**config.mk**
```make
export PLATFORM = ihp-sg13g2
export DESIGN_NAME = llsc_monitor_flat
export DESIGN_NICKNAME = d
export VERILOG_FILES = /design/src/rtl/llsc_monitor_pkg.sv /design/src/rtl/llsc_monitor_if.sv /design/src/rtl/llsc_wb_reg.sv /design/src/rtl/llsc_monitor.sv /design/src/flat_wrapper.sv
export SDC_FILE = /design/constraint.sdc
export NUM_CORES = 1
export LEC_CHECK = 0
export BUFFER_PORTS_ARGS = -buffer_cell sg13g2_buf_4
export CAP_MARGIN = 15
export CELL_PAD_IN_SITES_DETAIL_PLACEMENT = 1
export CELL_PAD_IN_SITES_GLOBAL_PLACEMENT = 1
export CORE_MARGIN = 20
export CORE_UTILIZATION = 45
export DETAILED_ROUTE_END_ITERATION = 10
export PLACE_DENSITY = 0.88
export REMOVE_ABC_BUFFERS = 1
export SLEW_MARGIN = 40
export SYNTH_ARGS = -nofsm -noshare
export SYNTH_HDL_FRONTEND = slang
export SYNTH_SLANG_ARGS = --single-unit
```
**constraint.sdc**
```tcl
create_clock -name clk -period 3.4 [get_ports clk]
set_input_delay 0 -clock clk [delete_from_list [all_inputs] [get_ports clk]]
set_output_delay 0 -clock clk [all_outputs]
set_load 0.05 [all_outputs]
```
**src/rtl/llsc_monitor_pkg.sv**
```systemverilog
// llsc_monitor_pkg: shared constants and types for the LL/SC reservation
// tracker (LLbit reset value, word-address slice, RAM write-enable levels,
// MEM-stage operation decode).
package llsc_monitor_pkg;

  localparam int   ADDR_W_DEF  = 32;
  localparam int   WORD_LSB    = 2;
  localparam logic LLBIT_RESET = 1'b0;
  localparam logic RAM_WE_EN   = 1'b1;
  localparam logic RAM_WE_DIS  = 1'b0;

  typedef enum logic [1:0] {
    OP_NONE = 2'd0,
    OP_LL   = 2'd1,
    OP_SC   = 2'd2
  } mem_op_e;

  // SC wins when LL and SC are both (illegally) raised together
  function automatic mem_op_e decode_op(input logic ll, input logic sc);
    if (sc)      return OP_SC;
    else if (ll) return OP_LL;
    else         return OP_NONE;
  endfunction

endpackage

```
**src/rtl/llsc_monitor_if.sv**
```systemverilog
// llsc_monitor_if: MEM-stage side of the LL/SC monitor. The master is the
// MEM stage (plus the bus snoop source); the slave is the monitor.
interface llsc_monitor_if #(parameter int ADDR_W = 32);

  logic              flush_i;
  logic              mem_stall_i;
  logic              mem_ll_i;
  logic              mem_sc_i;
  logic [ADDR_W-1:0] mem_addr_i;
  logic              mem_we_i;
  logic              snoop_we_i;
  logic [ADDR_W-1:0] snoop_addr_i;
  logic              ram_we_o;
  logic              sc_success_o;
  logic              llbit_o;
  logic [ADDR_W-1:0] ll_addr_o;

  modport master (
    output flush_i, mem_stall_i, mem_ll_i, mem_sc_i, mem_addr_i, mem_we_i,
           snoop_we_i, snoop_addr_i,
    input  ram_we_o, sc_success_o, llbit_o, ll_addr_o
  );

  modport slave (
    input  flush_i, mem_stall_i, mem_ll_i, mem_sc_i, mem_addr_i, mem_we_i,
           snoop_we_i, snoop_addr_i,
    output ram_we_o, sc_success_o, llbit_o, ll_addr_o
  );

endinterface

```
**src/rtl/llsc_wb_reg.sv**
```systemverilog
// llsc_wb_reg: pending MEM/WB LLbit update. Holds the update for exactly one
// cycle; a stall or flush puts a bubble into WB instead of capturing.
module llsc_wb_reg
  import llsc_monitor_pkg::*;
#(
  parameter int ADDR_W = 32
) (
  input  logic              clk,
  input  logic              rst,
  input  logic              flush,
  input  logic              stall,
  input  mem_op_e           op,
  input  logic [ADDR_W-1:0] ll_addr,
  input  logic [ADDR_W-1:0] keep_addr,
  output logic              pend_valid,
  output logic              pend_we,
  output logic              pend_value,
  output logic [ADDR_W-1:0] pend_addr
);

  // Capture the MEM op's LLbit effect; an SC keeps the current linked address
  always_ff @(posedge clk or posedge rst) begin
    if (rst) begin
      pend_valid <= 1'b0;
      pend_we    <= 1'b0;
      pend_value <= LLBIT_RESET;
      pend_addr  <= '0;
    end else if (flush || stall) begin
      pend_valid <= 1'b0;
      pend_we    <= 1'b0;
    end else begin
      pend_valid <= 1'b1;
      pend_we    <= (op != OP_NONE);
      pend_value <= (op == OP_LL);
      pend_addr  <= (op == OP_LL) ? ll_addr : keep_addr;
    end
  end

endmodule

```
**src/rtl/llsc_monitor.sv**
```systemverilog
// llsc_monitor: LLbit / linked-address tracker at the MEM/WB boundary.
// SC success and the gated RAM write enable are combinational in MEM; the
// LLbit update commits one cycle later, with forwarding to a younger SC.
// Optional feature: define LLSC_SNOOP_EN to let foreign bus writes to the
// linked word break the reservation.
module llsc_monitor
  import llsc_monitor_pkg::*;
#(
  parameter int ADDR_W = ADDR_W_DEF
) (
  input logic          clk,
  input logic          rst,
  llsc_monitor_if.slave bus
);

  logic              llbit_q;
  logic [ADDR_W-1:0] ll_addr_q;
  logic              pend_valid;
  logic              pend_we;
  logic              pend_value;
  logic [ADDR_W-1:0] pend_addr;
  logic              fwd;
  logic              eff_llbit;
  logic [ADDR_W-1:0] eff_addr;
  logic [ADDR_W-1:0] mem_word_addr;
  logic              addr_match;
  logic              sc_success;
  logic              snoop_hit;
  mem_op_e           op;

  assign op            = decode_op(bus.mem_ll_i, bus.mem_sc_i);
  assign mem_word_addr = {bus.mem_addr_i[ADDR_W-1:WORD_LSB], {WORD_LSB{1'b0}}};
  assign fwd           = pend_valid & pend_we;
  assign eff_llbit     = fwd ? pend_value : llbit_q;
  assign eff_addr      = fwd ? pend_addr  : ll_addr_q;
  assign addr_match    = (bus.mem_addr_i[ADDR_W-1:WORD_LSB] == eff_addr[ADDR_W-1:WORD_LSB]);
  assign sc_success    = bus.mem_sc_i & eff_llbit & addr_match & ~bus.flush_i;

`ifdef LLSC_SNOOP_EN
  logic unused_snoop_low;
  assign snoop_hit = bus.snoop_we_i &
                     (bus.snoop_addr_i[ADDR_W-1:WORD_LSB] == eff_addr[ADDR_W-1:WORD_LSB]);
  assign unused_snoop_low = ^bus.snoop_addr_i[WORD_LSB-1:0];
`else
  logic unused_snoop;
  assign snoop_hit    = 1'b0;
  assign unused_snoop = ^{bus.snoop_we_i, bus.snoop_addr_i};
`endif

  assign bus.sc_success_o = sc_success;
  assign bus.ram_we_o     = bus.mem_sc_i ? (sc_success ? RAM_WE_EN : RAM_WE_DIS)
                                         : ((bus.mem_we_i & ~bus.flush_i) ? RAM_WE_EN : RAM_WE_DIS);
  assign bus.llbit_o      = llbit_q;
  assign bus.ll_addr_o    = ll_addr_q;

  llsc_wb_reg #(.ADDR_W(ADDR_W)) u_wb_reg (
    .clk        (clk),
    .rst        (rst),
    .flush      (bus.flush_i),
    .stall      (bus.mem_stall_i),
    .op         (op),
    .ll_addr    (mem_word_addr),
    .keep_addr  (eff_addr),
    .pend_valid (pend_valid),
    .pend_we    (pend_we),
    .pend_value (pend_value),
    .pend_addr  (pend_addr)
  );

  // Commit the WB update; flush beats commit, a snoop hit masks an LL set
  always_ff @(posedge clk or posedge rst) begin
    if (rst) begin
      llbit_q   <= LLBIT_RESET;
      ll_addr_q <= '0;
    end else if (bus.flush_i) begin
      llbit_q   <= 1'b0;
    end else if (fwd) begin
      llbit_q   <= pend_value & ~snoop_hit;
      ll_addr_q <= pend_addr;
    end else if (snoop_hit) begin
      llbit_q   <= 1'b0;
    end
  end

endmodule
```
**src/flat_wrapper.sv**
```systemverilog
// flat-port wrapper written by rule: the top's interface ports become plain ports
module llsc_monitor_flat import llsc_monitor_pkg::*;
#(
  parameter int ADDR_W = ADDR_W_DEF
)
  (clk, rst, bus_flush_i, bus_mem_stall_i, bus_mem_ll_i, bus_mem_sc_i, bus_mem_addr_i, bus_mem_we_i, bus_snoop_we_i, bus_snoop_addr_i, bus_ram_we_o, bus_sc_success_o, bus_llbit_o, bus_ll_addr_o);
  llsc_monitor_if #(.ADDR_W(ADDR_W)) bus_i ();
  input logic clk;
  input logic rst;
  input wire logic [$bits(bus_i.flush_i)-1:0] bus_flush_i;
  input wire logic [$bits(bus_i.mem_stall_i)-1:0] bus_mem_stall_i;
  input wire logic [$bits(bus_i.mem_ll_i)-1:0] bus_mem_ll_i;
  input wire logic [$bits(bus_i.mem_sc_i)-1:0] bus_mem_sc_i;
  input wire logic [$bits(bus_i.mem_addr_i)-1:0] bus_mem_addr_i;
  input wire logic [$bits(bus_i.mem_we_i)-1:0] bus_mem_we_i;
  input wire logic [$bits(bus_i.snoop_we_i)-1:0] bus_snoop_we_i;
  input wire logic [$bits(bus_i.snoop_addr_i)-1:0] bus_snoop_addr_i;
  output wire logic [$bits(bus_i.ram_we_o)-1:0] bus_ram_we_o;
  output wire logic [$bits(bus_i.sc_success_o)-1:0] bus_sc_success_o;
  output wire logic [$bits(bus_i.llbit_o)-1:0] bus_llbit_o;
  output wire logic [$bits(bus_i.ll_addr_o)-1:0] bus_ll_addr_o;
  assign bus_i.flush_i = bus_flush_i;
  assign bus_i.mem_stall_i = bus_mem_stall_i;
  assign bus_i.mem_ll_i = bus_mem_ll_i;
  assign bus_i.mem_sc_i = bus_mem_sc_i;
  assign bus_i.mem_addr_i = bus_mem_addr_i;
  assign bus_i.mem_we_i = bus_mem_we_i;
  assign bus_i.snoop_we_i = bus_snoop_we_i;
  assign bus_i.snoop_addr_i = bus_snoop_addr_i;
  assign bus_ram_we_o = bus_i.ram_we_o;
  assign bus_sc_success_o = bus_i.sc_success_o;
  assign bus_llbit_o = bus_i.llbit_o;
  assign bus_ll_addr_o = bus_i.ll_addr_o;
  llsc_monitor #(.ADDR_W(ADDR_W)) u_core (.clk(clk), .rst(rst), .bus(bus_i));
endmodule
```
==> metrics.txt, run 1 <==
# TYPE chip_impl_metric gauge
chip_impl_metric{name="die-width",unit="um"} 162
chip_impl_metric{name="cts.htree.levels",unit=""} 4
chip_impl_metric{name="period_needed",unit="ns"} 2.25
chip_impl_metric{name="gp_congestion",unit=""} 0.501
chip_impl_metric{name="numPortBuffers",unit=""} 71
chip_impl_metric{name="start_util",unit="%"} 46.8
chip_impl_metric{name="share_of_the_yosys_chip_area_belonging_to_registers",unit="%"} 50.0
chip_impl_metric{name="cpPeakStageDelay",unit="ns"} 0.27
chip_impl_metric{name="avgSynthCellArea",unit="sq um"} 17.4
chip_impl_metric{name="clkSlewWorstSetupHoldPaths",unit="ns"} 0.03
chip_impl_metric{name="detailed_place_hpwl",unit="um"} 12400
chip_impl_metric{name="grt_antenna_before_repair",unit=""} 0
chip_impl_metric{name="slew_violations",unit=""} 0
chip_impl_metric{name="i_o_pin_count",unit=""} 107
chip_impl_metric{name="num-fill-cells",unit=""} 890
chip_impl_metric{name="worst_slack",unit="ns"} 1.15
chip_impl_info{name="crit_path_end_kind",value="primary output"} 1
chip_impl_metric{name="wire_length_of_the_first_global_routing_pass",unit="um"} 26100
chip_impl_metric{name="route.final.wire_length",unit="um"} 16700
chip_impl_metric{name="yosysUniqueCellTypes",unit=""} 28
chip_impl_info{name="status",value="finished with violations"} 1
chip_impl_metric{name="yosys_register_bits",unit=""} 68
chip_impl_metric{name="synth-compound-area-share",unit="%"} 15.2
chip_impl_info{name="yosys-top-cells-area",value="dfrbpq_1, mux2_1, o21ai_1, a22oi_1, nand2_1"} 1
chip_impl_metric{name="groute.usage.overall",unit="%"} 8.89
chip_impl_metric{name="final.setup_skew",unit="ns"} 0.00480
chip_impl_info{name="dominant_combinational_cell_family_by_area_after_synthesis",value="compound AO/OA/AOI/OAI gates"} 1
chip_impl_metric{name="clock_sinks",unit=""} 68
chip_impl_metric{name="report.final.hold_viol_count",unit=""} 0
chip_impl_metric{name="critPathBufInv",unit=""} 2
chip_impl_metric{name="power.sequential.fraction",unit="%"} 55.0
chip_impl_metric{name="residual_drc",unit=""} 0
chip_impl_info{name="slowest_stage",value="buf_1"} 1
chip_impl_info{name="netlist.top_cell.by_area",value="dfrbpq_1"} 1
chip_impl_metric{name="vias_in_the_first_global_route",unit=""} 3673
chip_impl_metric{name="r2r_slack",unit="ns"} 1.26
chip_impl_metric{name="fanout_violations",unit=""} 1
chip_impl_metric{name="post_synth_inst_count",unit=""} 382
chip_impl_metric{name="worst-r2r-cell-count",unit=""} 8
chip_impl_metric{name="synth_xor_area_share",unit="%"} 4.58
chip_impl_metric{name="worst-endpoint-arrival",unit="ns"} 2.25
chip_impl_metric{name="count_of_antenna_violating_nets_left_after_detailed_routing",unit=""} 0
chip_impl_metric{name="max_cap_viol_count",unit=""} 0
chip_impl_metric{name="share_clk_of_total_power",unit="%"} 25.1
chip_impl_metric{name="placed_cells",unit=""} 466
chip_impl_info{name="violated_checks",value="max-fanout violations"} 1
chip_impl_info{name="grt_setup_unrepaired",value="no"} 1
chip_impl_metric{name="worstPathMaxFanout",unit=""} 8
chip_impl_metric{name="tap_cells",unit=""} 0
chip_impl_metric{name="placement_rows",unit=""} 31
chip_impl_metric{name="switching_power",unit="uW"} 594
chip_impl_info{name="crit_family",value="simple AND/OR/NAND/NOR gates"} 1
chip_impl_metric{name="core_region_area",unit="sq um"} 14200
chip_impl_metric{name="power.ir.vdd_worst",unit="mV"} 6.02
chip_impl_metric{name="p_total",unit="uW"} 2430
chip_impl_metric{name="drt-wirelength-per-cell",unit="um"} 31.4
chip_impl_metric{name="p_leak",unit="uW"} 0.353
chip_impl_info{name="crit_start",value="u_core.u_wb_reg.pend_valid$_DFF_PP0_"} 1
chip_impl_metric{name="internal_power",unit="uW"} 1830
chip_impl_metric{name="slew_headroom",unit="%"} 81.9
chip_impl_metric{name="worst-slew-pin-transition",unit="ns"} 0.453
chip_impl_metric{name="final_instance_count_without_filler_cells",unit=""} 533
chip_impl_metric{name="final_cell_area",unit="sq um"} 8800
chip_impl_metric{name="synth_largest_type_area_fraction",unit="%"} 50.0
chip_impl_metric{name="required",unit="ns"} 3.40
chip_impl_metric{name="power_per_cell_area",unit="nW/um^2"} 276
chip_impl_metric{name="power.combinational.fraction",unit="%"} 19.9
chip_impl_metric{name="maxClockFrequency",unit="MHz"} 445
chip_impl_metric{name="grt_overflow_total",unit=""} 0
chip_impl_info{name="hold_class",value="in2reg"} 1
chip_impl_metric{name="pin_count_of_the_biggest_net_entering_global_routing",unit=""} 17
chip_impl_info{name="cts_root_buf",value="buf_4"} 1
chip_impl_metric{name="number_of_buffers_created_by_cts",unit=""} 17
chip_impl_metric{name="fp.dieH",unit="um"} 162
chip_impl_info{name="worst_r2r_startpoint",value="u_core.u_wb_reg.pend_valid$_DFF_PP0_"} 1
chip_impl_info{name="cts_tree",value="built"} 1
chip_impl_metric{name="yosys.area_share.simple",unit="%"} 14.8
chip_impl_info{name="synthMostInstantiatedCell",value="dfrbpq_1"} 1
chip_impl_metric{name="detail_route.first_pass.iterations",unit=""} 4
chip_impl_metric{name="netSwitchingFraction",unit="%"} 24.5
chip_impl_info{name="postSynth.topFlopCell",value="dfrbpq_1"} 1
chip_impl_info{name="yosys-top-cells-count",value="dfrbpq_1, nand2_1, o21ai_1, a22oi_1, mux2_1"} 1
chip_impl_metric{name="clock_network_latency_to_the_later_pin_of_the_worst_skew_pair",unit="ns"} 0.34
chip_impl_metric{name="avgViaCountPerCell",unit=""} 6.46
chip_impl_info{name="worstReg2RegEnd",value="u_core.u_wb_reg.pend_addr[28]$_DFFE_PP0N_"} 1
chip_impl_metric{name="layout-drive-gt1-share",unit="%"} 17.6
chip_impl_metric{name="placedInstanceArea",unit="sq um"} 7720
chip_impl_info{name="worstPathCellList",value="nand2_1 -> buf_1 -> nor3_1 -> a221oi_1 -> nor4_1 -> nand4_1 -> o21ai_1 -> buf_4"} 1
chip_impl_metric{name="detailedRoute.firstIterationViolations",unit=""} 222
chip_impl_info{name="critical_path.startpoint_type",value="register"} 1
chip_impl_metric{name="setup_viol",unit=""} 0
chip_impl_metric{name="totalNegativeSetupSlack",unit="ns"} 0
chip_impl_metric{name="synthMuxAreaShare",unit="%"} 9.53
chip_impl_metric{name="num_antenna_cells",unit=""} 0
chip_impl_metric{name="path_depth",unit=""} 8
chip_impl_metric{name="mappedNetlistArea",unit="sq um"} 6660
chip_impl_metric{name="post_cts_setup_repair_buffer_count",unit=""} 0
chip_impl_metric{name="timing.final.crit_share",unit="%"} 66.2
chip_impl_metric{name="via_count",unit=""} 3444
chip_impl_metric{name="dieArea",unit="sq um"} 26100
chip_impl_info{name="worst_setup_path_endpoint",value="bus_ram_we_o"} 1
chip_impl_metric{name="num-nets-final",unit=""} 595
chip_impl_metric{name="clk_path_buf_depth",unit=""} 2
chip_impl_info{name="criticalPathCategory",value="reg2out"} 1
chip_impl_metric{name="yosysWarningCount",unit=""} 1
chip_impl_metric{name="area_delta_synth_final",unit="%"} 32.0
chip_impl_metric{name="dpl_worst_slack",unit="ns"} 1.49
==> layer usage <==
metal,GRT usage [%],wire (um),share of wire [%]
Metal3,13.2,7160,43
Metal2,23.5,9080,54
Metal4,0.105,502,3.0
Metal5,0,0,0
==> worst reg2reg max path: cells and delay by family, from the launching register on <==
| kind | cells | stage delay, ns |
|---|---|---|
| simple gates | 2 | 0.36 |
| compound gates | 2 | 0.33 |
| flops | 1 | 0.20 |
| buf+inv | 4 | 1.14 |
==> worst min-delay path by stage <==
| stage | start | end | slack [ns] | cells after the start |
|---|---|---|---|---|
| 4_1_cts | bus_mem_stall_i | u_core.u_wb_reg.pend_valid$_DFF_PP0_ | 0.008 | 3 |
| 3_3_place_gp | bus_flush_i | u_core.bus.llbit_o$_DFF_PP0_ | 0.17 | 2 |
| 2_1_floorplan | bus_flush_i | u_core.bus.llbit_o$_DFF_PP0_ | 0.06 | 1 |
| 3_5_place_dp | bus_flush_i | u_core.bus.llbit_o$_DFF_PP0_ | 0.17 | 2 |
| 6_report | bus_mem_stall_i | u_core.u_wb_reg.pend_valid$_DFF_PP0_ | 0.03 | 3 |
| 5_1_grt | bus_mem_stall_i | u_core.u_wb_reg.pend_valid$_DFF_PP0_ | 0.04 | 3 |
==> registers in the layout, indices dropped and copies added, names as in the netlist <==
register	count
u_core.bus.ll_addr_o	32
u_core.bus.llbit_o	1
u_core.u_wb_reg.pend_addr	32
u_core.u_wb_reg.pend_valid	1
u_core.u_wb_reg.pend_value	1
u_core.u_wb_reg.pend_we	1
==> final cells by class <==
class	count	area [sq um]	share of cell area [%]
clock buffers	17	392	4.46
flip-flops and latches	68	3330	37.9
clock inverters	12	65.3	0.743
multi-input cells	263	2940	33.4
inverters	27	147	1.67
repair buffers	146	1920	21.8
==> layout by cell type (no fill, tap or decap), drive strengths merged <==
master	instances
buf	125
nor2b	14
xnor2	5
nor3	6
and3	1
nor2	7
a221oi	11
nand3	3
dlygate4sd3	38
nand3b	3
nand4	6
and2	1
o21ai	45
nand2b	12
xor2	16
nand2	47
or2	2
dfrbpq	68
mux2	35
a21oi	6
a22oi	36
inv	39
nor4	7
==> cell families after synthesis <==
logic type	after synthesis
AND/OR/NAND/NOR	109
AO/OA/AOI/OAI	98
flip-flops	68
XOR/XNOR	21
buffers and inverters	51
multiplexers	35
==> power by group through the flow <==
stage / registers [uW] / logic [uW] / clock network (uW)
after floorplan: 1420 / 180 / 0
after global placement: 1330 / 430 / 0
after detailed placement: 1340 / 447 / 0
after CTS: 1330 / 481 / 615
after global routing: 1350 / 516 / 653
final: 1330 / 483 / 609
==> per-stage QoR <==
stage / util [%] / hold slack, ns
2_1_floorplan: - / 0.0603
3_3_place_gp: 54.2 / 0.166
3_5_place_dp: 54.2 / 0.169
4_1_cts: 61.8 / 0.00816
5_1_grt: 61.8 / 0.0351
6_report: 61.8 / 0.0254
==> repair_timing <==
item                       4_1_cts  5_1_grt
setup endpoints to repair        0        0
hold endpoints to repair        36        0
resized for setup                0        0
hold buffers                    38        0
No activity file was read; power rests on OpenSTA's default activity.
==> run 2: changes to the inputs <==
--- a/config.mk
+++ b/config.mk
@@ -5,14 +5,15 @@
 export SDC_FILE = /design/constraint.sdc
 export NUM_CORES = 1
 export LEC_CHECK = 0
+export ABC_AREA = 1
 export BUFFER_PORTS_ARGS = -buffer_cell sg13g2_buf_4
 export CAP_MARGIN = 15
 export CELL_PAD_IN_SITES_DETAIL_PLACEMENT = 1
 export CELL_PAD_IN_SITES_GLOBAL_PLACEMENT = 1
 export CORE_MARGIN = 20
-export CORE_UTILIZATION = 45
+export CORE_UTILIZATION = 42
 export DETAILED_ROUTE_END_ITERATION = 10
-export PLACE_DENSITY = 0.88
+export PLACE_DENSITY = 0.83
 export REMOVE_ABC_BUFFERS = 1
 export SLEW_MARGIN = 40
 export SYNTH_ARGS = -nofsm -noshare
==> constraint.sdc (replaced) <==
create_clock -name clk -period 2.2 [get_ports clk]
set_input_delay 0 -clock clk [delete_from_list [all_inputs] [get_ports clk]]
set_output_delay 0 -clock clk [all_outputs]
set_load 0.05 [all_outputs]
==> run 2 against run 1 <==
Net effect:
- the run still ends with max-fanout violations unresolved
- first-iteration DRC count down 1.8%
- die area increased by 13%
- sequential share of layout area shrank 2.2 points
- power increased by 62%
==> metrics.txt, run 2 <==
# TYPE chip_impl_metric gauge
chip_impl_metric{name="area_delta_synth_final",unit="%"} 27.3
chip_impl_metric{name="gp_congestion",unit=""} 0.511
chip_impl_metric{name="grt_overflow_total",unit=""} 0
chip_impl_metric{name="placement_rows",unit=""} 34
chip_impl_info{name="postSynth.topFlopCell",value="dfrbpq_1"} 1
chip_impl_metric{name="p_leak",unit="uW"} 0.478
chip_impl_metric{name="avgSynthCellArea",unit="sq um"} 15.2
chip_impl_info{name="synthMostInstantiatedCell",value="dfrbpq_1"} 1
chip_impl_metric{name="detail_route.first_pass.iterations",unit=""} 4
chip_impl_metric{name="dieArea",unit="sq um"} 29600
chip_impl_metric{name="groute.usage.overall",unit="%"} 8.42
chip_impl_metric{name="yosysUniqueCellTypes",unit=""} 25
chip_impl_metric{name="number_of_buffers_created_by_cts",unit=""} 17
chip_impl_metric{name="drt-wirelength-per-cell",unit="um"} 27.7
chip_impl_info{name="violated_checks",value="max-fanout violations"} 1
chip_impl_metric{name="clk_path_buf_depth",unit=""} 2
chip_impl_metric{name="start_util",unit="%"} 43.2
chip_impl_metric{name="worstPathMaxFanout",unit=""} 7
chip_impl_metric{name="cts.htree.levels",unit=""} 4
chip_impl_info{name="status",value="finished with violations"} 1
chip_impl_metric{name="num_antenna_cells",unit=""} 0
chip_impl_metric{name="fanout_violations",unit=""} 1
chip_impl_info{name="grt_setup_unrepaired",value="no"} 1
chip_impl_metric{name="tap_cells",unit=""} 0
chip_impl_info{name="cts_tree",value="built"} 1
chip_impl_metric{name="clkSlewWorstSetupHoldPaths",unit="ns"} 0.03
chip_impl_metric{name="grt_antenna_before_repair",unit=""} 0
chip_impl_info{name="yosys-top-cells-area",value="dfrbpq_1, nand2_2, nor2_1, a21oi_1, nand2_1"} 1
chip_impl_metric{name="critPathBufInv",unit=""} 4
chip_impl_metric{name="count_of_antenna_violating_nets_left_after_detailed_routing",unit=""} 0
chip_impl_info{name="crit_path_end_kind",value="primary output"} 1
chip_impl_info{name="crit_family",value="simple AND/OR/NAND/NOR gates"} 1
chip_impl_metric{name="yosys_register_bits",unit=""} 68
chip_impl_metric{name="worst-slew-pin-transition",unit="ns"} 0.246
chip_impl_metric{name="residual_drc",unit=""} 0
chip_impl_metric{name="yosysWarningCount",unit=""} 1
chip_impl_metric{name="core_region_area",unit="sq um"} 17000
chip_impl_info{name="netlist.top_cell.by_area",value="dfrbpq_1"} 1
chip_impl_metric{name="max_cap_viol_count",unit=""} 0
chip_impl_metric{name="post_synth_inst_count",unit=""} 484
chip_impl_metric{name="i_o_pin_count",unit=""} 107
chip_impl_metric{name="power.ir.vdd_worst",unit="mV"} 4.14
chip_impl_metric{name="final.setup_skew",unit="ns"} 0.00375
chip_impl_metric{name="vias_in_the_first_global_route",unit=""} 4146
chip_impl_metric{name="postLayoutCoreUtil",unit="%"} 55.0
chip_impl_metric{name="wire_length_of_the_first_global_routing_pass",unit="um"} 28100
chip_impl_metric{name="layout-drive-gt1-share",unit="%"} 27.5
chip_impl_info{name="yosys-top-cells-count",value="dfrbpq_1, nor2_1, nand2_2, nand2_1, a21oi_1"} 1
chip_impl_metric{name="slew_headroom",unit="%"} 90.2
chip_impl_metric{name="report.final.hold_viol_count",unit=""} 0
chip_impl_metric{name="synth_largest_type_area_fraction",unit="%"} 45.4
chip_impl_metric{name="pin_count_of_the_biggest_net_entering_global_routing",unit=""} 17
chip_impl_info{name="worstPathCellList",value="buf_1 -> buf_1 -> buf_1 -> nand3b_1 -> nand2_2 -> nor2_2 -> nor2_2 -> nand2_1 -> nor2_1 -> nand2_1 -> nor2_2 -> nand2_2 -> nand2_1 -> buf_4"} 1
chip_impl_metric{name="numPortBuffers",unit=""} 71
chip_impl_metric{name="mappedNetlistArea",unit="sq um"} 7340
chip_impl_metric{name="slew_violations",unit=""} 0
chip_impl_info{name="cts_root_buf",value="buf_4"} 1
chip_impl_metric{name="detailed_place_hpwl",unit="um"} 13100
chip_impl_metric{name="worst-endpoint-arrival",unit="ns"} 2.02
chip_impl_metric{name="timing.final.crit_share",unit="%"} 91.8
chip_impl_metric{name="cpPeakStageDelay",unit="ns"} 0.27
chip_impl_metric{name="num-fill-cells",unit=""} 1175
chip_impl_metric{name="setup_viol",unit=""} 0
chip_impl_metric{name="totalNegativeSetupSlack",unit="ns"} 0
chip_impl_metric{name="clock_network_latency_to_the_later_pin_of_the_worst_skew_pair",unit="ns"} 0.33
chip_impl_metric{name="via_count",unit=""} 3834
chip_impl_info{name="criticalPathCategory",value="reg2out"} 1
chip_impl_metric{name="route.final.wire_length",unit="um"} 17800
chip_impl_metric{name="share_of_the_yosys_chip_area_belonging_to_registers",unit="%"} 45.4
chip_impl_info{name="layout.cells.most_common_list",value="buf_4, dfrbpq_1, nor2_1"} 1
chip_impl_metric{name="avgViaCountPerCell",unit=""} 5.96
chip_impl_info{name="layout.cells.most_common",value="buf_4"} 1
chip_impl_metric{name="die-width",unit="um"} 172
chip_impl_metric{name="period_needed",unit="ns"} 2.02
chip_impl_metric{name="fp.dieH",unit="um"} 172
chip_impl_info{name="slowest_stage",value="dfrbpq_1"} 1
chip_impl_info{name="critical_path.startpoint_type",value="register"} 1
chip_impl_metric{name="num-nets-final",unit=""} 705
chip_impl_metric{name="power_per_cell_area",unit="nW/um^2"} 421
chip_impl_metric{name="maxClockFrequency",unit="MHz"} 495
chip_impl_metric{name="clock_sinks",unit=""} 68
chip_impl_metric{name="detailedRoute.firstIterationViolations",unit=""} 218
chip_impl_metric{name="required",unit="ns"} 2.20
chip_impl_info{name="hold_class",value="in2reg"} 1
-- run 2: changes by cell type after synthesis, moves of 15 or more --
cell,before,now
a21oi_1,6,37
mux2_1,35,2
nand2_2,0,49
nand3_1,3,28
nor2_1,7,57
nor2_2,0,19
xor2_1,16,1
-- run 2: timing repair --
item                                    4_1_cts  5_1_grt
resized for setup                             0        1
hold endpoints to repair                     39        0
hold buffers                                 36        0
setup buffers                                 0        2
endpoints found under the setup margin        0        1
-- run 2: final timing paths --
path                                                      start                                   endpoint  slack (ns)  cells after the start
min in group asynchronous                                   rst       u_core.bus.ll_addr_o[13]$_DFFE_PP0N_        0.40                      3
max                        u_core.u_wb_reg.pend_valid$_DFF_PP0_                               bus_ram_we_o        0.18                     14
max in group asynchronous                                   rst  u_core.u_wb_reg.pend_addr[21]$_DFFE_PP0N_        1.19                      6
min reg2reg                 u_core.bus.ll_addr_o[5]$_DFFE_PP0N_        u_core.bus.ll_addr_o[5]$_DFFE_PP0N_        0.32                      2
min                                                bus_mem_sc_i   u_core.u_wb_reg.pend_addr[1]$_DFFE_PP0N_        0.05                      5
max reg2reg                u_core.u_wb_reg.pend_valid$_DFF_PP0_  u_core.u_wb_reg.pend_addr[22]$_DFFE_PP0N_        0.92                      7
-- run 2: kinds of logic after synthesis --
group                     share of synthesized area [%]
DFF                                                45.4
buffers and inverters                              9.45
xor gates and xnor gates                           2.18
AOI/OAI and AO/OA                                  13.4
muxes                                             0.495
and+or+nand+nor                                    29.1
-- run 2: layer usage --
layer   GRT usage (%)  vias up  part of all wire (%)  wire, um
Metal1              -     1949                     -         -
Metal4              0        0                   2.3       415
Metal2           22.4     1813                    57     10200
Metal5              0        -                     0         0
Metal3           12.4       72                    41      7260
-- run 2: tightest hold or removal path, cell delays in order --
cell and delay, ns:
buf_4 0.06, nor2_1 0.09, nor2_1 0.08, nand2_1 0.05, o21ai_1 0.06
-- run 2: metrics by stage --
stage                     setup slack (ns)  std cells  hold WS [ns]  cell area (sq um)  power (uW)
final                                0.180        643        0.0467               9340        3930
after global routing                0.0134        643        0.0624               9340        4100
after CTS                            0.181        641        0.0157               9320        3930
after detailed placement             0.548        576         0.162               8270        2950
after global placement               0.588        576         0.154               8270        2910
after floorplan                      0.304        455        0.0671               6870        2610
-- run 2: power by group --
group          switching (uW)  internal (uW)
combinational             555            388
sequential                119           1930
clock                     377            564
-- run 2: area by class of cell --
class                   count  area, sq um  area share [%]
clock buffers              17          392            4.20
multi-input cells         346         3310            35.5
flip-flops and latches     68         3330            35.7
inverters                  41          232            2.49
clock inverters            12         65.3           0.700
repair buffers            159         2000            21.5
==> run 3: changes to the inputs <==
--- a/config.mk
+++ b/config.mk
@@ -5,7 +5,6 @@
 export SDC_FILE = /design/constraint.sdc
 export NUM_CORES = 1
 export LEC_CHECK = 0
-export ABC_AREA = 1
 export BUFFER_PORTS_ARGS = -buffer_cell sg13g2_buf_4
 export CAP_MARGIN = 15
 export CELL_PAD_IN_SITES_DETAIL_PLACEMENT = 1
==> run 3 against run 2 <==
Net effect:
- the flow still finishes with violations (max-fanout violations)
- worst setup slack lost 0.036 ns
- sequential cell count is the same
- via count shrank 12%
- fmax shrank 1.8%
- die area shrank 7.1%
- global-route usage shrank 0.39 points
- combinational power shrank 23%
- design area shrank 5.9%
- routed wire length shrank 8.7%
- sequential power is essentially flat
- register-to-register slack lost 0.33 ns
- largest power group unchanged
==> metrics.txt, run 3 (synthesized netlist as in run 1, its figures left out) <==
# TYPE chip_impl_metric gauge
chip_impl_metric{name="max_cap_viol_count",unit=""} 0
chip_impl_info{name="cts_root_buf",value="buf_4"} 1
chip_impl_info{name="violated_checks",value="max-fanout violations"} 1
chip_impl_metric{name="pin_count_of_the_biggest_net_entering_global_routing",unit=""} 17
chip_impl_metric{name="cpPeakStageDelay",unit="ns"} 0.23
chip_impl_metric{name="layout-drive-gt1-share",unit="%"} 18.4
chip_impl_metric{name="regArea",unit="sq um"} 3330
chip_impl_metric{name="slew_violations",unit=""} 0
chip_impl_metric{name="power.sequential.fraction",unit="%"} 55.2
chip_impl_metric{name="clock_sinks",unit=""} 68
chip_impl_metric{name="num-fill-cells",unit=""} 953
chip_impl_info{name="crit_start",value="u_core.u_wb_reg.pend_we$_DFF_PP0_"} 1
chip_impl_info{name="hold_class",value="in2reg"} 1
chip_impl_metric{name="placement_rows",unit=""} 32
chip_impl_metric{name="detail_route.first_pass.iterations",unit=""} 4
chip_impl_metric{name="switching_power",unit="uW"} 910
chip_impl_metric{name="required",unit="ns"} 2.20
chip_impl_metric{name="slew_headroom",unit="%"} 79.8
chip_impl_metric{name="i_o_pin_count",unit=""} 107
chip_impl_info{name="worst_setup_path_endpoint",value="bus_sc_success_o"} 1
chip_impl_metric{name="power.combinational.fraction",unit="%"} 19.5
chip_impl_metric{name="drt-wirelength-per-cell",unit="um"} 30.3
chip_impl_metric{name="worst-endpoint-arrival",unit="ns"} 2.06
chip_impl_metric{name="power.ir.vdd_worst",unit="mV"} 4.78
chip_impl_metric{name="maxClockFrequency",unit="MHz"} 486
chip_impl_metric{name="fanout_violations",unit=""} 1
chip_impl_metric{name="worstPathMaxFanout",unit=""} 8
chip_impl_metric{name="clock_network_latency_to_the_later_pin_of_the_worst_skew_pair",unit="ns"} 0.34
chip_impl_metric{name="final_instance_count_without_filler_cells",unit=""} 537
chip_impl_metric{name="number_of_buffers_created_by_cts",unit=""} 17
chip_impl_metric{name="clkSlewWorstSetupHoldPaths",unit="ns"} 0.04
chip_impl_info{name="status",value="finished with violations"} 1
chip_impl_metric{name="count_of_antenna_violating_nets_left_after_detailed_routing",unit=""} 0
chip_impl_metric{name="avgViaCountPerCell",unit=""} 6.29
chip_impl_metric{name="residual_drc",unit=""} 0
chip_impl_info{name="criticalPathCategory",value="reg2out"} 1
chip_impl_info{name="cts_tree",value="built"} 1
chip_impl_metric{name="period_needed",unit="ns"} 2.06
chip_impl_metric{name="clk_path_buf_depth",unit=""} 2
chip_impl_metric{name="core_region_area",unit="sq um"} 15200
chip_impl_metric{name="numPortBuffers",unit=""} 71
chip_impl_metric{name="route.final.wire_length",unit="um"} 16300
chip_impl_metric{name="dieArea",unit="sq um"} 27500
chip_impl_metric{name="tap_cells",unit=""} 0
chip_impl_metric{name="timing.final.crit_share",unit="%"} 93.5
chip_impl_info{name="worstPathCellList",value="and2_1 -> buf_2 -> mux2_1 -> nand4_1 -> nor4_2 -> nand4_1 -> buf_1 -> nor2_1 -> buf_4"} 1
chip_impl_metric{name="worst-slew-pin-transition",unit="ns"} 0.505
chip_impl_metric{name="r2r_slack",unit="ns"} 0.59
chip_impl_info{name="layout.cells.most_common_list",value="buf_4, dfrbpq_1, nand2_1"} 1
chip_impl_metric{name="cts.htree.levels",unit=""} 4
chip_impl_metric{name="detailedRoute.firstIterationViolations",unit=""} 208
chip_impl_info{name="crit_path_end_kind",value="primary output"} 1
chip_impl_metric{name="num_antenna_cells",unit=""} 0
chip_impl_info{name="worst_r2r_startpoint",value="u_core.u_wb_reg.pend_we$_DFF_PP0_"} 1
chip_impl_metric{name="gp_congestion",unit=""} 0.534
chip_impl_metric{name="internal_power",unit="uW"} 2820
chip_impl_metric{name="dr_wl_metal4",unit="um"} 244
chip_impl_metric{name="final.setup_skew",unit="ns"} 0.00374
chip_impl_metric{name="start_util",unit="%"} 43.8
chip_impl_metric{name="num-nets-final",unit=""} 599
chip_impl_metric{name="postLayoutCoreUtil",unit="%"} 57.8
chip_impl_metric{name="p_leak",unit="uW"} 0.421
chip_impl_metric{name="setup_viol",unit=""} 0
chip_impl_metric{name="cts-resized-gates",unit=""} 0
chip_impl_metric{name="dr_wl_metal3",unit="um"} 7300
chip_impl_metric{name="worst-r2r-cell-count",unit=""} 8
chip_impl_metric{name="power_per_cell_area",unit="nW/um^2"} 425
chip_impl_metric{name="route.layer.metal2.wl",unit="um"} 8740
chip_impl_metric{name="footprint_of_the_multi_input_gates",unit="sq um"} 2940
chip_impl_metric{name="placed_cells",unit=""} 474
chip_impl_metric{name="detailed_place_hpwl",unit="um"} 12300
chip_impl_metric{name="wire_length_of_the_first_global_routing_pass",unit="um"} 25300
chip_impl_metric{name="via_count",unit=""} 3377
chip_impl_info{name="grt_setup_unrepaired",value="no"} 1
chip_impl_metric{name="groute.usage.overall",unit="%"} 8.03
chip_impl_metric{name="fp.dieH",unit="um"} 166
chip_impl_metric{name="grt_antenna_before_repair",unit=""} 0
chip_impl_metric{name="die-width",unit="um"} 166
chip_impl_metric{name="totalNegativeSetupSlack",unit="ns"} 0
chip_impl_info{name="slowest_stage",value="and2_1"} 1
chip_impl_metric{name="area_delta_synth_final",unit="%"} 31.9
chip_impl_info{name="critical_path.startpoint_type",value="register"} 1
chip_impl_metric{name="netSwitchingFraction",unit="%"} 24.4
chip_impl_metric{name="share_clk_of_total_power",unit="%"} 25.2
chip_impl_metric{name="p_total",unit="uW"} 3730
chip_impl_info{name="layout.cells.most_common",value="buf_4"} 1
chip_impl_info{name="worstReg2RegEnd",value="u_core.u_wb_reg.pend_addr[25]$_DFFE_PP0N_"} 1
chip_impl_metric{name="report.final.hold_viol_count",unit=""} 0
chip_impl_metric{name="vias_in_the_first_global_route",unit=""} 3641
chip_impl_info{name="timing.critical_path.mode_cell",value="nand4_1"} 1
chip_impl_metric{name="grt_overflow_total",unit=""} 0
==> run 3: critical path: cells and delay by family (launching register included) <==
kind                   cells  cell delay, ns
buffers and inverters      3            0.47
DFF                        1            0.20
muxes                      1            0.13
and+or+nand+nor            5            0.92
==> run 3: worst min-delay path by stage <==
stage / startpoint / end / slack, ns / depth (start not counted)
finish: bus_mem_sc_i / u_core.u_wb_reg.pend_value$_DFFE_PP0N_ / 0.01 / 3
global route: bus_mem_sc_i / u_core.u_wb_reg.pend_value$_DFFE_PP0N_ / 0.002 / 3
detailed placement: bus_flush_i / u_core.bus.llbit_o$_DFF_PP0_ / 0.16 / 2
CTS: bus_mem_sc_i / u_core.u_wb_reg.pend_value$_DFFE_PP0N_ / 0.005 / 3
global placement: bus_flush_i / u_core.bus.llbit_o$_DFF_PP0_ / 0.16 / 2
floorplan: bus_flush_i / u_core.bus.llbit_o$_DFF_PP0_ / 0.06 / 1
==> run 3: timing repair <==
action / in CTS / in global routing
setup buffers: 0 / 1
hold buffers: 33 / 0
setup endpoints to repair: 0 / 1
endpoints found under the hold margin: 32 / 0
==> run 3: final cells by class <==
cell class                      instances  area share [%]
Clock inverter                         12           0.743
Timing Repair Buffer                  150            21.8
Inverter                               27            1.67
Clock buffer                           17            4.46
Multi-Input combinational cell        263            33.5
Sequential cell                        68            37.9
==> run 3: per-layer routing <==
layer   up-vias  part of all wire (%)  GRT usage [%]
Metal4        0                   1.5              0
Metal1     1706                     -              -
Metal2     1619                    54           20.4
Metal5        -                     0              0
Metal3       52                    45           12.6
==> run 3: per-stage QoR <==
stage | setup slack [ns] | hold WS (ns) | instance area (sq um)
after floorplan | 0.0171 | 0.0603 | 6420
after global placement | 0.587 | 0.159 | 7790
after detailed placement | 0.536 | 0.161 | 7790
after CTS | 0.162 | 0.00504 | 8780
after global routing | 0.00868 | 0.00199 | 8790
final | 0.144 | 0.0117 | 8790
==> run 3: power by group through the flow <==
stage | Clock [uW] | Combinational, uW | Sequential, uW
3_5_place_dp | 0 | 692 | 2080
4_1_cts | 946 | 732 | 2060
2_1_floorplan | 0 | 278 | 2190
6_report | 941 | 729 | 2060
3_3_place_gp | 0 | 670 | 2060
5_1_grt | 1010 | 780 | 2080
